===== src/rtl/pipe_hazard_ctrl.sv =====
// pipe_hazard_ctrl: sequencing and hazard controller for the F/X/W pipeline.
// Tracks the W-stage instruction, produces PC/X enables, bubble insertion,
// operand forwarding selects, data-memory wait stalls and a timeout error.
// Optional performance counters (stall_cnt, flush_cnt) are compiled in when
// the macro PIPE_PERF_CNT_EN is defined.
module pipe_hazard_ctrl #(
  parameter int MEM_TIMEOUT = 16,
  parameter int TO_W        = 5,
  parameter int CNT_W       = 32
) (
  input  logic              clk,
  input  logic              rst_n,
  input  logic [31:0]       inst_x,
  input  logic              inst_x_valid,
  input  logic              br_taken_x,
  input  logic              imem_valid,
  input  logic              dmem_ready,
  output logic              pc_en,
  output logic              x_en,
  output logic              x_bubble,
  output logic [31:0]       inst_w,
  output logic              w_valid,
  output logic              fwd1_sel,
  output logic              fwd2_sel,
  output logic              mem_err
`ifdef PIPE_PERF_CNT_EN
  ,
  output logic [CNT_W-1:0]  stall_cnt,
  output logic [CNT_W-1:0]  flush_cnt
`endif
);

  localparam logic [6:0] OP_LUI    = 7'b0110111;
  localparam logic [6:0] OP_AUIPC  = 7'b0010111;
  localparam logic [6:0] OP_JAL    = 7'b1101111;
  localparam logic [6:0] OP_BRANCH = 7'b1100011;
  localparam logic [6:0] OP_LOAD   = 7'b0000011;
  localparam logic [6:0] OP_STORE  = 7'b0100011;
  localparam logic [6:0] OP_RTYPE  = 7'b0110011;
  localparam logic [31:0] NOP_INST = 32'h0000_0013;

  // The last stalled cycle allowed before giving up on the memory op.
  localparam logic [TO_W-1:0] TIMEOUT_LAST = TO_W'(MEM_TIMEOUT - 1);

  typedef enum logic [1:0] {
    RUN      = 2'd0,
    MEM_WAIT = 2'd1,
    ERR      = 2'd2
  } state_t;

  state_t          state_q, state_d;
  logic [TO_W-1:0] cnt_q, cnt_d;
  logic            mem_err_q, mem_err_d;
  logic [31:0]     inst_w_q, inst_w_d;
  logic            w_valid_q, w_valid_d;

  logic [6:0] opc_x;
  logic [6:0] opc_w;
  logic       has_rs1;
  logic       has_rs2;
  logic       has_rd;
  logic       w_mem;
  logic       stall;
  logic       adv;
  logic       fwd1_raw;
  logic       fwd2_raw;
  logic       unused_bits;

  assign opc_x = inst_x[6:0];
  assign opc_w = inst_w_q[6:0];

  // Operand usage of X and destination write of W, used for forwarding.
  always_comb begin
    has_rs1 = !((opc_x == OP_LUI) || (opc_x == OP_AUIPC) || (opc_x == OP_JAL));
    has_rs2 = (opc_x == OP_BRANCH) || (opc_x == OP_STORE) || (opc_x == OP_RTYPE);
    has_rd  = w_valid_q && (opc_w != OP_BRANCH) && (opc_w != OP_STORE) &&
              (inst_w_q[11:7] != 5'd0);
    w_mem   = w_valid_q && ((opc_w == OP_LOAD) || (opc_w == OP_STORE));
  end

  assign fwd1_raw = inst_x_valid & has_rs1 & has_rd & (inst_x[19:15] == inst_w_q[11:7]);
  assign fwd2_raw = inst_x_valid & has_rs2 & has_rd & (inst_x[24:20] == inst_w_q[11:7]);

  assign stall = w_mem & ~dmem_ready;
  assign adv   = ~stall & (state_q != ERR);

  // Only opcode and source fields of X matter to this block.
  assign unused_bits = ^{inst_x[31:25], inst_x[14:7]};

  // Next-state logic for the memory-wait FSM and the W-stage tracker.
  always_comb begin
    state_d   = state_q;
    cnt_d     = cnt_q;
    mem_err_d = mem_err_q;
    case (state_q)
      RUN: begin
        if (stall) begin
          state_d = MEM_WAIT;
          cnt_d   = TO_W'(1);
        end
      end
      MEM_WAIT: begin
        if (dmem_ready) begin
          state_d = RUN;
          cnt_d   = '0;
        end else if (cnt_q == TIMEOUT_LAST) begin
          state_d   = ERR;
          mem_err_d = 1'b1;
          cnt_d     = cnt_q + 1'b1;
        end else begin
          cnt_d = cnt_q + 1'b1;
        end
      end
      ERR: begin
        mem_err_d = 1'b1;
      end
      default: begin
        state_d = RUN;
        cnt_d   = '0;
      end
    endcase

    inst_w_d  = adv ? inst_x : inst_w_q;
    w_valid_d = adv ? inst_x_valid : w_valid_q;
  end

  // State, timeout counter, error flag and W-stage tracker registers.
  always_ff @(posedge clk or negedge rst_n) begin
    if (!rst_n) begin
      state_q   <= RUN;
      cnt_q     <= '0;
      mem_err_q <= 1'b0;
      inst_w_q  <= NOP_INST;
      w_valid_q <= 1'b0;
    end else begin
      state_q   <= state_d;
      cnt_q     <= cnt_d;
      mem_err_q <= mem_err_d;
      inst_w_q  <= inst_w_d;
      w_valid_q <= w_valid_d;
    end
  end

  // Pipeline control outputs; reset forces the idle values, ERR freezes
  // the front end with a bubble, a stall holds everything.
  always_comb begin
    pc_en    = imem_valid;
    x_en     = 1'b1;
    x_bubble = ~imem_valid | br_taken_x;
    fwd1_sel = fwd1_raw;
    fwd2_sel = fwd2_raw;
    if (!rst_n) begin
      pc_en    = 1'b1;
      x_en     = 1'b1;
      x_bubble = 1'b1;
      fwd1_sel = 1'b0;
      fwd2_sel = 1'b0;
    end else if (state_q == ERR) begin
      pc_en    = 1'b0;
      x_en     = 1'b0;
      x_bubble = 1'b1;
      fwd1_sel = 1'b0;
      fwd2_sel = 1'b0;
    end else if (stall) begin
      pc_en    = 1'b0;
      x_en     = 1'b0;
      x_bubble = 1'b0;
    end
  end

  assign inst_w  = inst_w_q;
  assign w_valid = w_valid_q;
  assign mem_err = mem_err_q;

`ifdef PIPE_PERF_CNT_EN
  logic [CNT_W-1:0] stall_cnt_q, stall_cnt_d;
  logic [CNT_W-1:0] flush_cnt_q, flush_cnt_d;

  // Counter increments; both wrap naturally at 2^CNT_W.
  always_comb begin
    stall_cnt_d = stall_cnt_q;
    flush_cnt_d = flush_cnt_q;
    if (stall && (state_q != ERR)) begin
      stall_cnt_d = stall_cnt_q + 1'b1;
    end
    if (adv && br_taken_x) begin
      flush_cnt_d = flush_cnt_q + 1'b1;
    end
  end

  // Performance counter registers.
  always_ff @(posedge clk or negedge rst_n) begin
    if (!rst_n) begin
      stall_cnt_q <= '0;
      flush_cnt_q <= '0;
    end else begin
      stall_cnt_q <= stall_cnt_d;
      flush_cnt_q <= flush_cnt_d;
    end
  end

  assign stall_cnt = stall_cnt_q;
  assign flush_cnt = flush_cnt_q;
`else
  logic [CNT_W-1:0] unused_cnt_w;
  assign unused_cnt_w = '0;
`endif

endmodule


===== config.mk =====
export PLATFORM = asap7
export DESIGN_NAME = pipe_hazard_ctrl
export DESIGN_NICKNAME = d
export VERILOG_FILES = /design/src/rtl/pipe_hazard_ctrl.sv
export SDC_FILE = /design/constraint.sdc
export NUM_CORES = 1
export LEC_CHECK = 0
export ABC_AREA = 1
export BUFFER_PORTS_ARGS = -buffer_cell BUFx2_ASAP7_75t_R
export CORE_MARGIN = 0.75
export CORE_UTILIZATION = 40
export CORNER = TC
export DETAILED_ROUTE_END_ITERATION = 16
export GPL_TIMING_DRIVEN = 0
export PLACE_DENSITY = 0.75
export SYNTH_ARGS = -nofsm -noshare
export SYNTH_HDL_FRONTEND = slang
export SYNTH_SLANG_ARGS = --single-unit

===== constraint.sdc =====
# times in ps, capacitances in fF
create_clock -name clk -period 270 [get_ports clk]
set_clock_uncertainty 5 [all_clocks]
set_input_delay 13.5 -clock clk [delete_from_list [all_inputs] [get_ports clk]]
set_output_delay 13.5 -clock clk [all_outputs]
set_load 5 [all_outputs]

==> reports/metrics.cfg, run 1 <==
[synth]
ys_async_sr_fraction_pct=100
ys_ff_latch=41
yosys_warnings=1
synth_cells=243
synth_ff_type=DFFASRHQNx1
synth.area.top_cells=DFFASRHQNx1 45%, OAI21x1 15%, NAND2x1 12%
syn-cell-area_um2=34.7
synth_top_area_share_pct=44.8
synth_area_per_cell_um2=0.143
synth_cell_type_count=23
synth_top_area_cell=DFFASRHQNx1
yosysSeqAreaShare_pct=44.8

[grt]
overflow=0
grt.total_usage_pct=8.94
grt_pass1_vias=2873
grt_pass1_wl_mm=1.30
grt_max_degree=39

[final_layout]
area.growth.synth_to_final_pct=52.1
final_nets=508
final_cell_mix=163 x BUFx2, 48 x NAND2x1, 45 x INVx1
finalNonFillerCells=539
num_antenna_cells=0
layout-drive-gt1-share_pct=45.6
final_common_cell=BUFx2

[critical_path]
cp-start-kind=register
worst_setup_path_end_kind=output port
r2r-end=inst_w[7]$_DFFE_PN0P_
cp_max_fo=4
rr_worst_depth=8
critPathKind=reg2out
r2r_setup_slack_ps=10
critPathArrivalTime_ps=259
r2r_start=inst_w[2]$_DFFE_PN0P_
required_ps=252

[clock_network]
cts_tree=built
max-clock-path-buffers=2
path_clk_slew_ps=39
htreeDepth=2
insertion_delay_ps=55
cts.root.buffer_cell=BUFx2
clock_sinks=41
cts_buffers=5

[die]
core_um2=85.3
die_h_um=10.8
start_util_pct=40.7
num_io_pins=77
die-area_um2=117
num_rows=34
die_width_um=10.8

[timing]
fmax_ghz=3.60
finalMaxSlewViolations=0
worst_slew_pin_slew_ps=189
worst_slack_ps=-7.47
fin_crit_ps=277
hold_viol=0
slew_headroom_pct=41.0
grt_setup_unrepaired=true
finalSetupViolCount=3
tns_ps=-15.9
finalCritPeriodShare_pct=103

[route]
final_antenna_net_count=0
viasPerCell=5.41
drt-wirelength-per-cell_um=1.46
routed_wirelength_um=785
drt_iter0_markers=45
route.detailed.drc=0
first_pass_iters=3
vias=2914

[power_and_ir_drop]
power_frac_seq_pct=42.0
p_sw_share_pct=38.0
clock_power_share_pct=23.0
pwr-share-comb_pct=35.0
power_switching_w=0.000161
intPower_w=0.000262
p_per_area_nw_per_um2=8000
vdd_drop_max_v=0.00238
p_leak_nw=38.6

[hold_path]
worstHoldEndpoint=inst_w[30]$_DFFE_PN0P_
worstHoldStart=inst_x[30]
min_path_cells=5
min_path_type=in2reg

[status]
status=finished with violations
violations=negative setup slack

[place]
dp_slack_ps=13.0
dp.cells=427
portBuffers=76
dp_hpwl_um=533
place_congestion=0.537

[flow_run]
drv_cap=0

sequential cells by signal, indices dropped and copies added, names as in the netlist:
signal   flops
w_valid      1
inst_w      32
cnt_q        5
mem_err      1
state_q      2
critical path: stages, from the launching register on:
cell         delay, ps
DFFASRHQNx1         76
NAND2x2             24
NOR3x2              19
AOI21x1             22
BUFx6f              21
AO21x1              17
BUFx3               23
logic make-up after synthesis:
kind of cell              count (synthesis)  share of synthesized area [%]
DFF                                      41                           44.8
AOI/OAI and AO/OA                        53                           17.5
xor gates and xnor gates                 10                           4.62
and+or+nand+nor                          83                           23.4
buffers and inverters                    55                           9.66
other                                     1                          0.126
through the flow:
step / util (%) / instance area, um^2 / hold WS, ps / power [W]
2_1_floorplan: - / 36.5 / -18.2 / 0.000269
3_3_place_gp: 51.6 / 44.0 / 33.9 / 0.000301
3_5_place_dp: 51.6 / 44.0 / 34.2 / 0.000303
4_1_cts: 61.3 / 52.3 / 0.854 / 0.000421
5_1_grt: 61.9 / 52.8 / 1.12 / 0.000438
6_report: 61.9 / 52.8 / 0.459 / 0.000423
cells in the mapped netlist, types with 3 or more instances:
master / number
NAND2x1: 48
INVx1: 46
OAI21x1: 44
DFFASRHQNx1: 41
NOR2x1: 15
XNOR2x2: 6
AND3x1: 5
AOI21x1: 5
AND2x2: 4
AO21x1: 4
NAND3x1: 4
XOR2x2: 4
BUFx12f: 3
BUFx3: 3
NOR3x1: 3
repair_timing:
| item | CTS | global route |
|---|---|---|
| setup buffers | 16 | 3 |
| setup endpoints to repair | 5 | 18 |
| hold buffers | 84 | 1 |
| endpoints found under the hold margin | 71 | 1 |
| pin swaps | 6 | 4 |
| resized for setup | 3 | 8 |
power by group through the flow:
stage	logic, W	registers [W]	clock network (W)
after global placement	0.000117	0.000183	0
after floorplan	0.0000878	0.000181	0
after CTS	0.000145	0.000178	0.0000983
final	0.000148	0.000177	0.0000972
after detailed placement	0.000119	0.000184	0
after global routing	0.000156	0.000179	0.000103
final cells by class:
class | instances | area [um^2]
inverters | 47 | 2.10
clock buffers | 6 | 0.539
clock inverters | 2 | 0.160
tie cells | 41 | 1.79
fillers | 409 | 32.5
flip-flops and latches | 41 | 15.5
multi-input cells | 146 | 15.8
plain buffers | 8 | 1.44
well taps | 68 | 1.98
repair buffers | 180 | 13.5
how the worst max path moves through the flow:
stage / depth (start not counted) / from / end / slack, ps
finish: 6 / inst_w[2]$_DFFE_PN0P_ / pc_en / -7
global route: 6 / inst_w[2]$_DFFE_PN0P_ / pc_en / -18
global placement: 6 / rst_n / fwd1_sel / 12
floorplan: 6 / state_q[0]$_DFFE_PN0P_ / inst_w[7]$_DFFE_PN0P_ / 37
detailed placement: 6 / rst_n / fwd1_sel / 13
CTS: 6 / inst_w[10]$_DFFE_PN0P_ / fwd1_sel / -11
layer usage:
layer	routed length (um)	vias up	GRT usage (%)
M4	65	50	3.03
M2	275	1547	17.8
M3	411	165	19.9
M7	0	-	0
M6	0	0	0
M5	31	0	2.41
M1	-	1152	-
Power figures use the tool's default switching activity.
==> run 2: changes to the inputs <==
CELL_PAD_IN_SITES_DETAIL_PLACEMENT = 1   (was not set)
CELL_PAD_IN_SITES_GLOBAL_PLACEMENT = 1   (was not set)
PLACE_DENSITY = 0.89   (was 0.75)
==> reports/metrics.cfg, run 2 (synthesis gave the netlist of run 1 again) <==
[critical_path]
cpLargestDelayFamily=flip-flops
worst_setup_path_end_kind=output port
crit_slowest_cell=DFFASRHQNx1
critPathKind=reg2out
critPathArrivalTime_ps=265
crit_chain=INVx1 -> NAND2x1 -> NAND2x1 -> NOR2x1 -> NAND3x1 -> NOR3x1 -> BUFx3
worst-path-stages=7
required_ps=252
critPathMaxStageDelay_ps=85
cpMostUsedCell=NAND2x1
rr_worst_depth=6
cp-start-kind=register
crit_buf_inv=2
cp_max_fo=5

[power_and_ir_drop]
p_sw_share_pct=36.8
p_leak_nw=38.0
intPower_w=0.000277
finalPower_w=0.000439
clock_power_share_pct=25.9
power_switching_w=0.000162
pwr-share-comb_pct=33.6
vdd_drop_max_v=0.00232
power_frac_seq_pct=40.5
p_per_area_nw_per_um2=8370

[status]
status=finished with violations
violations=negative setup slack

[route]
viasPerCell=5.39
first_pass_iters=3
vias=2886
dr_wl_m3_um=513
final_antenna_net_count=0
route.detailed.drc=0
routed_wirelength_um=919
drt-wirelength-per-cell_um=1.72
routed-wl-m4_um=80
wl_m2_um=300
drt_iter0_markers=25

[die]
die-area_um2=117
start_util_pct=40.7
num_rows=34
die_width_um=10.8
die_h_um=10.8
num_io_pins=77
core_um2=85.3

[clock_network]
htreeDepth=2
cts.root.buffer_cell=BUFx2
insertion_delay_ps=56
cts_buffers=5
clock_sinks=41
path_clk_slew_ps=41
cts_tree=built
max-clock-path-buffers=2

[timing]
fin_worst_hold_slack_ps=0.651
grt_setup_unrepaired=true
finalCritPeriodShare_pct=105
worst_slew_pin_slew_ps=163
worst_slack_ps=-13.5
slew_headroom_pct=49.0
fin_crit_ps=283
finalSetupViolCount=5
finalMaxSlewViolations=0
hold_viol=0
fmax_ghz=3.53

[grt]
grt_max_degree=39
grt_pass1_vias=2985
overflow=0
grt_pass1_wl_mm=1.48
grt.total_usage_pct=10.4

[flow_run]
drv_cap=0

[final_layout]
area.growth.synth_to_final_pct=51.1
layout-drive-gt1-share_pct=45.0
fill_cells=697
final_common_cell=BUFx2
final_cell_mix=160 x BUFx2, 48 x NAND2x1, 46 x INVx1
final_nets=504
num_antenna_cells=0
utilization_pct=61.5
largest_register_ffs=32

[place]
place_congestion=0.513
portBuffers=76
dp_hpwl_um=571

[hold_path]
min_path_type=in2async

[run 2: layout make-up]
cell class | instances | area, um^2 | area share, %
plain buffers | 8 | 1.27 | 2.42
clock buffers | 7 | 0.773 | 1.47
clock inverters | 1 | 0.0875 | 0.167
inverters | 47 | 2.08 | 3.97
multi-input cells | 146 | 15.8 | 30.1
flip-flops and latches | 41 | 15.5 | 29.6
well taps | 68 | 1.98 | 3.78
tie cells | 41 | 1.79 | 3.42
repair buffers | 176 | 13.2 | 25.1
[run 2: final timing paths]
| check | start | endpoint | slack, ps |
|---|---|---|---|
| max | inst_w[10]$_DFFE_PN0P_ | fwd2_sel | -13 |
| min | rst_n | inst_w[0]$_DFFE_PN1P_ | 0.7 |
| max reg2reg | inst_w[1]$_DFFE_PN1P_ | inst_w[8]$_DFFE_PN0P_ | 10 |
| min reg2reg | inst_w[25]$_DFFE_PN0P_ | inst_w[25]$_DFFE_PN0P_ | 49 |
| max in group asynchronous | rst_n | inst_w[20]$_DFFE_PN0P_ | 183 |
| min in group clk | inst_x[9] | inst_w[9]$_DFFE_PN0P_ | 3 |
[run 2: repair_timing]
item                                    CTS  global route
pin swaps                                 2             2
endpoints found under the setup margin    5            25
resized for setup                         4             0
hold buffers                             77             5
setup buffers                            14             4
endpoints found under the hold margin    71             5
[run 2: through the flow]
step | TNS (ps) | cells | area, um^2 | setup slack (ps)
final | -40.0 | 535 | 52.5 | -13.5
after global routing | -106 | 535 | 52.5 | -24.7
after CTS | -37.4 | 526 | 51.7 | -13.3
after detailed placement | 0 | 427 | 44.0 | 16.9
after global placement | 0 | 427 | 44.0 | 15.2
after floorplan | 0 | 283 | 36.5 | 36.6
[run 2: worst min-delay path: stages]
cell,delay (ps)
BUFx2,13
BUFx2,16
BUFx2,23
BUFx2,29
[run 2: power groups by stage]
| stage | clock (W) | combinational [W] | sequential, W |
|---|---|---|---|
| 6_report | 0.000114 | 0.000148 | 0.000178 |
| 5_1_grt | 0.000120 | 0.000155 | 0.000179 |
| 4_1_cts | 0.000115 | 0.000143 | 0.000178 |
| 3_5_place_dp | 0 | 0.000119 | 0.000184 |
| 3_3_place_gp | 0 | 0.000117 | 0.000183 |
| 2_1_floorplan | 0 | 0.0000878 | 0.000181 |
[run 2: routing by layer]
metal	GRT usage [%]	vias up	share of wire (%)
M7	0	-	0
M6	0	0	0
M5	2.26	0	2.6
M4	3.64	39	8.7
M3	24.0	144	56
M2	20.0	1559	33
M1	-	1144	-
==> run 3: changes to the inputs <==
CORE_MARGIN = 2   (was 0.75)
==> reports/metrics.cfg, run 3 (synthesis gave the netlist of run 1 again) <==
[critical_path]
crit_slowest_cell=DFFASRHQNx1
critPathArrivalTime_ps=266
crit_chain=BUFx3 -> AND3x1 -> AOI21x1 -> NAND2x1 -> NOR3x1 -> BUFx3
cp-start-kind=register
cp_max_fo=3
crit_buf_inv=2
worst_setup_path_end_kind=output port
required_ps=252
worst-path-stages=6
critPathKind=reg2out
cpLargestDelayFamily=flip-flops
r2r-end=inst_w[23]$_DFFE_PN0P_
r2r_start=inst_w[2]$_DFFE_PN0P_
r2r_setup_slack_ps=3
rr_worst_depth=8
critPathMaxStageDelay_ps=77
cpMostUsedCell=BUFx3

[final_layout]
layout-drive-gt1-share_pct=44.0
fill_cells=668
finalNonFillerCells=523
final_cell_mix=151 x BUFx2, 48 x NAND2x1, 45 x INVx1
final_nets=495
area.growth.synth_to_final_pct=48.9
largest_register_ffs=32
final_common_cell=BUFx2
num_antenna_cells=0

[grt]
overflow=0
grt.total_usage_pct=7.90
grt_pass1_wl_mm=1.77
grt_max_degree=39
grt_pass1_vias=3207

[die]
num_io_pins=77
die_width_um=13.3
die-area_um2=177
num_rows=33
die_h_um=13.3
start_util_pct=42.2
core_um2=82.3

[clock_network]
cts_tree=built
max-clock-path-buffers=2
path_clk_slew_ps=45
cts.root.buffer_cell=BUFx2
htreeDepth=2
cts_buffers=5
clock_sinks=41
insertion_delay_ps=55

[power_and_ir_drop]
vdd_drop_max_v=0.00259
p_leak_nw=37.8
p_per_area_nw_per_um2=8210

[route]
route.detailed.drc=0
viasPerCell=6.01
drt-wirelength-per-cell_um=2.33
routed_wirelength_mm=1.22
drt_iter0_markers=86
first_pass_iters=4
vias=3142
final_antenna_net_count=0

[timing]
worst_slack_ps=-14.8
finalCritPeriodShare_pct=105
hold_viol=1
finalMaxSlewViolations=0
worst_slew_pin_slew_ps=171
fmax_ghz=3.51
finalSetupViolCount=5
grt_setup_unrepaired=true
fin_worst_hold_slack_ps=-2.11
fin_crit_ps=285
slew_headroom_pct=46.7
tns_ps=-47.7

[hold_path]
min_path_cells=5
worstHoldStart=inst_x[11]
min_path_type=in2reg
worstHoldEndpoint=inst_w[11]$_DFFE_PN0P_

[place]
dp_hpwl_um=697
portBuffers=76
place_congestion=0.545
dp.cells=425
dp_slack_ps=12.2

[flow_run]
drv_cap=0

[status]
violations=negative hold slack, negative setup slack
status=finished with violations

[run 3: changes by cell type in the layout (fill, tap and decap cells not counted), sizes merged]
cell / before / now
BUF: 191 / 182
INV: 48 / 47
[run 3: how the worst max path moves through the flow]
stage                     slack, ps                    end                    from
final                           -15               fwd1_sel  inst_w[10]$_DFFE_PN0P_
after global routing            -24                  pc_en   inst_w[2]$_DFFE_PN0P_
after CTS                        -6                  pc_en   inst_w[3]$_DFFE_PN0P_
after detailed placement         12               fwd1_sel                   rst_n
after global placement           13               fwd1_sel                   rst_n
after floorplan                  37  inst_w[7]$_DFFE_PN0P_  state_q[0]$_DFFE_PN0P_
[run 3: per-layer routing]
metal	wire length, um	track usage (%)	up-vias
M1	-	-	1125
M6	0	0	0
M2	340	12.9	1707
M7	0	0	-
M4	120	3.35	72
M3	681	18.8	238
M5	75	2.97	0
[run 3: area by class of cell]
class                   count  area, um^2  share of cell area [%]
multi-input cells         146        15.8                    30.5
flip-flops and latches     41        15.5                    30.1
repair buffers            167        12.5                    24.2
inverters                  47        2.10                    4.06
well taps                  66        1.92                    3.72
tie cells                  41        1.79                    3.47
plain buffers               8        1.44                    2.79
clock buffers               7       0.612                    1.18
[run 3: where the power goes]
group | switching [W] | leakage, nW | internal [W] | total (W)
Sequential | 0.0000193 | 7.38 | 0.000159 | 0.000179
Clock | 0.0000612 | 0.648 | 0.0000350 | 0.0000962
Combinational | 0.0000845 | 29.8 | 0.0000654 | 0.000150
Total | 0.000165 | 37.8 | 0.000260 | 0.000425
[run 3: worst min-delay path, delay by kind of cell]
| family | cells | cell delay, ps |
|---|---|---|
| AOI/OAI and AO/OA | 1 | 8 |
| and+or+nand+nor | 1 | 12 |
| buffers and inverters | 3 | 50 |
[run 3: metrics by stage]
step	hold WS, ps	total power [W]	instance area (um^2)	util, %
after floorplan	-18.2	0.000269	36.5	-
after global placement	33.9	0.000302	43.9	53.4
after detailed placement	34.2	0.000305	43.9	53.4
after CTS	1.44	0.000414	51.1	62.1
after global routing	-1.49	0.000436	51.7	62.8
final	-2.11	0.000425	51.7	62.8
[run 3: repair_timing]
item / 4_1_cts / 5_1_grt
hold endpoints to repair: 71 / 2
hold buffers: 70 / 2
pin swaps: 6 / 6
setup buffers: 16 / 3
cloned: 0 / 0
setup endpoints to repair: 5 / 5
resized for setup: 5 / 6
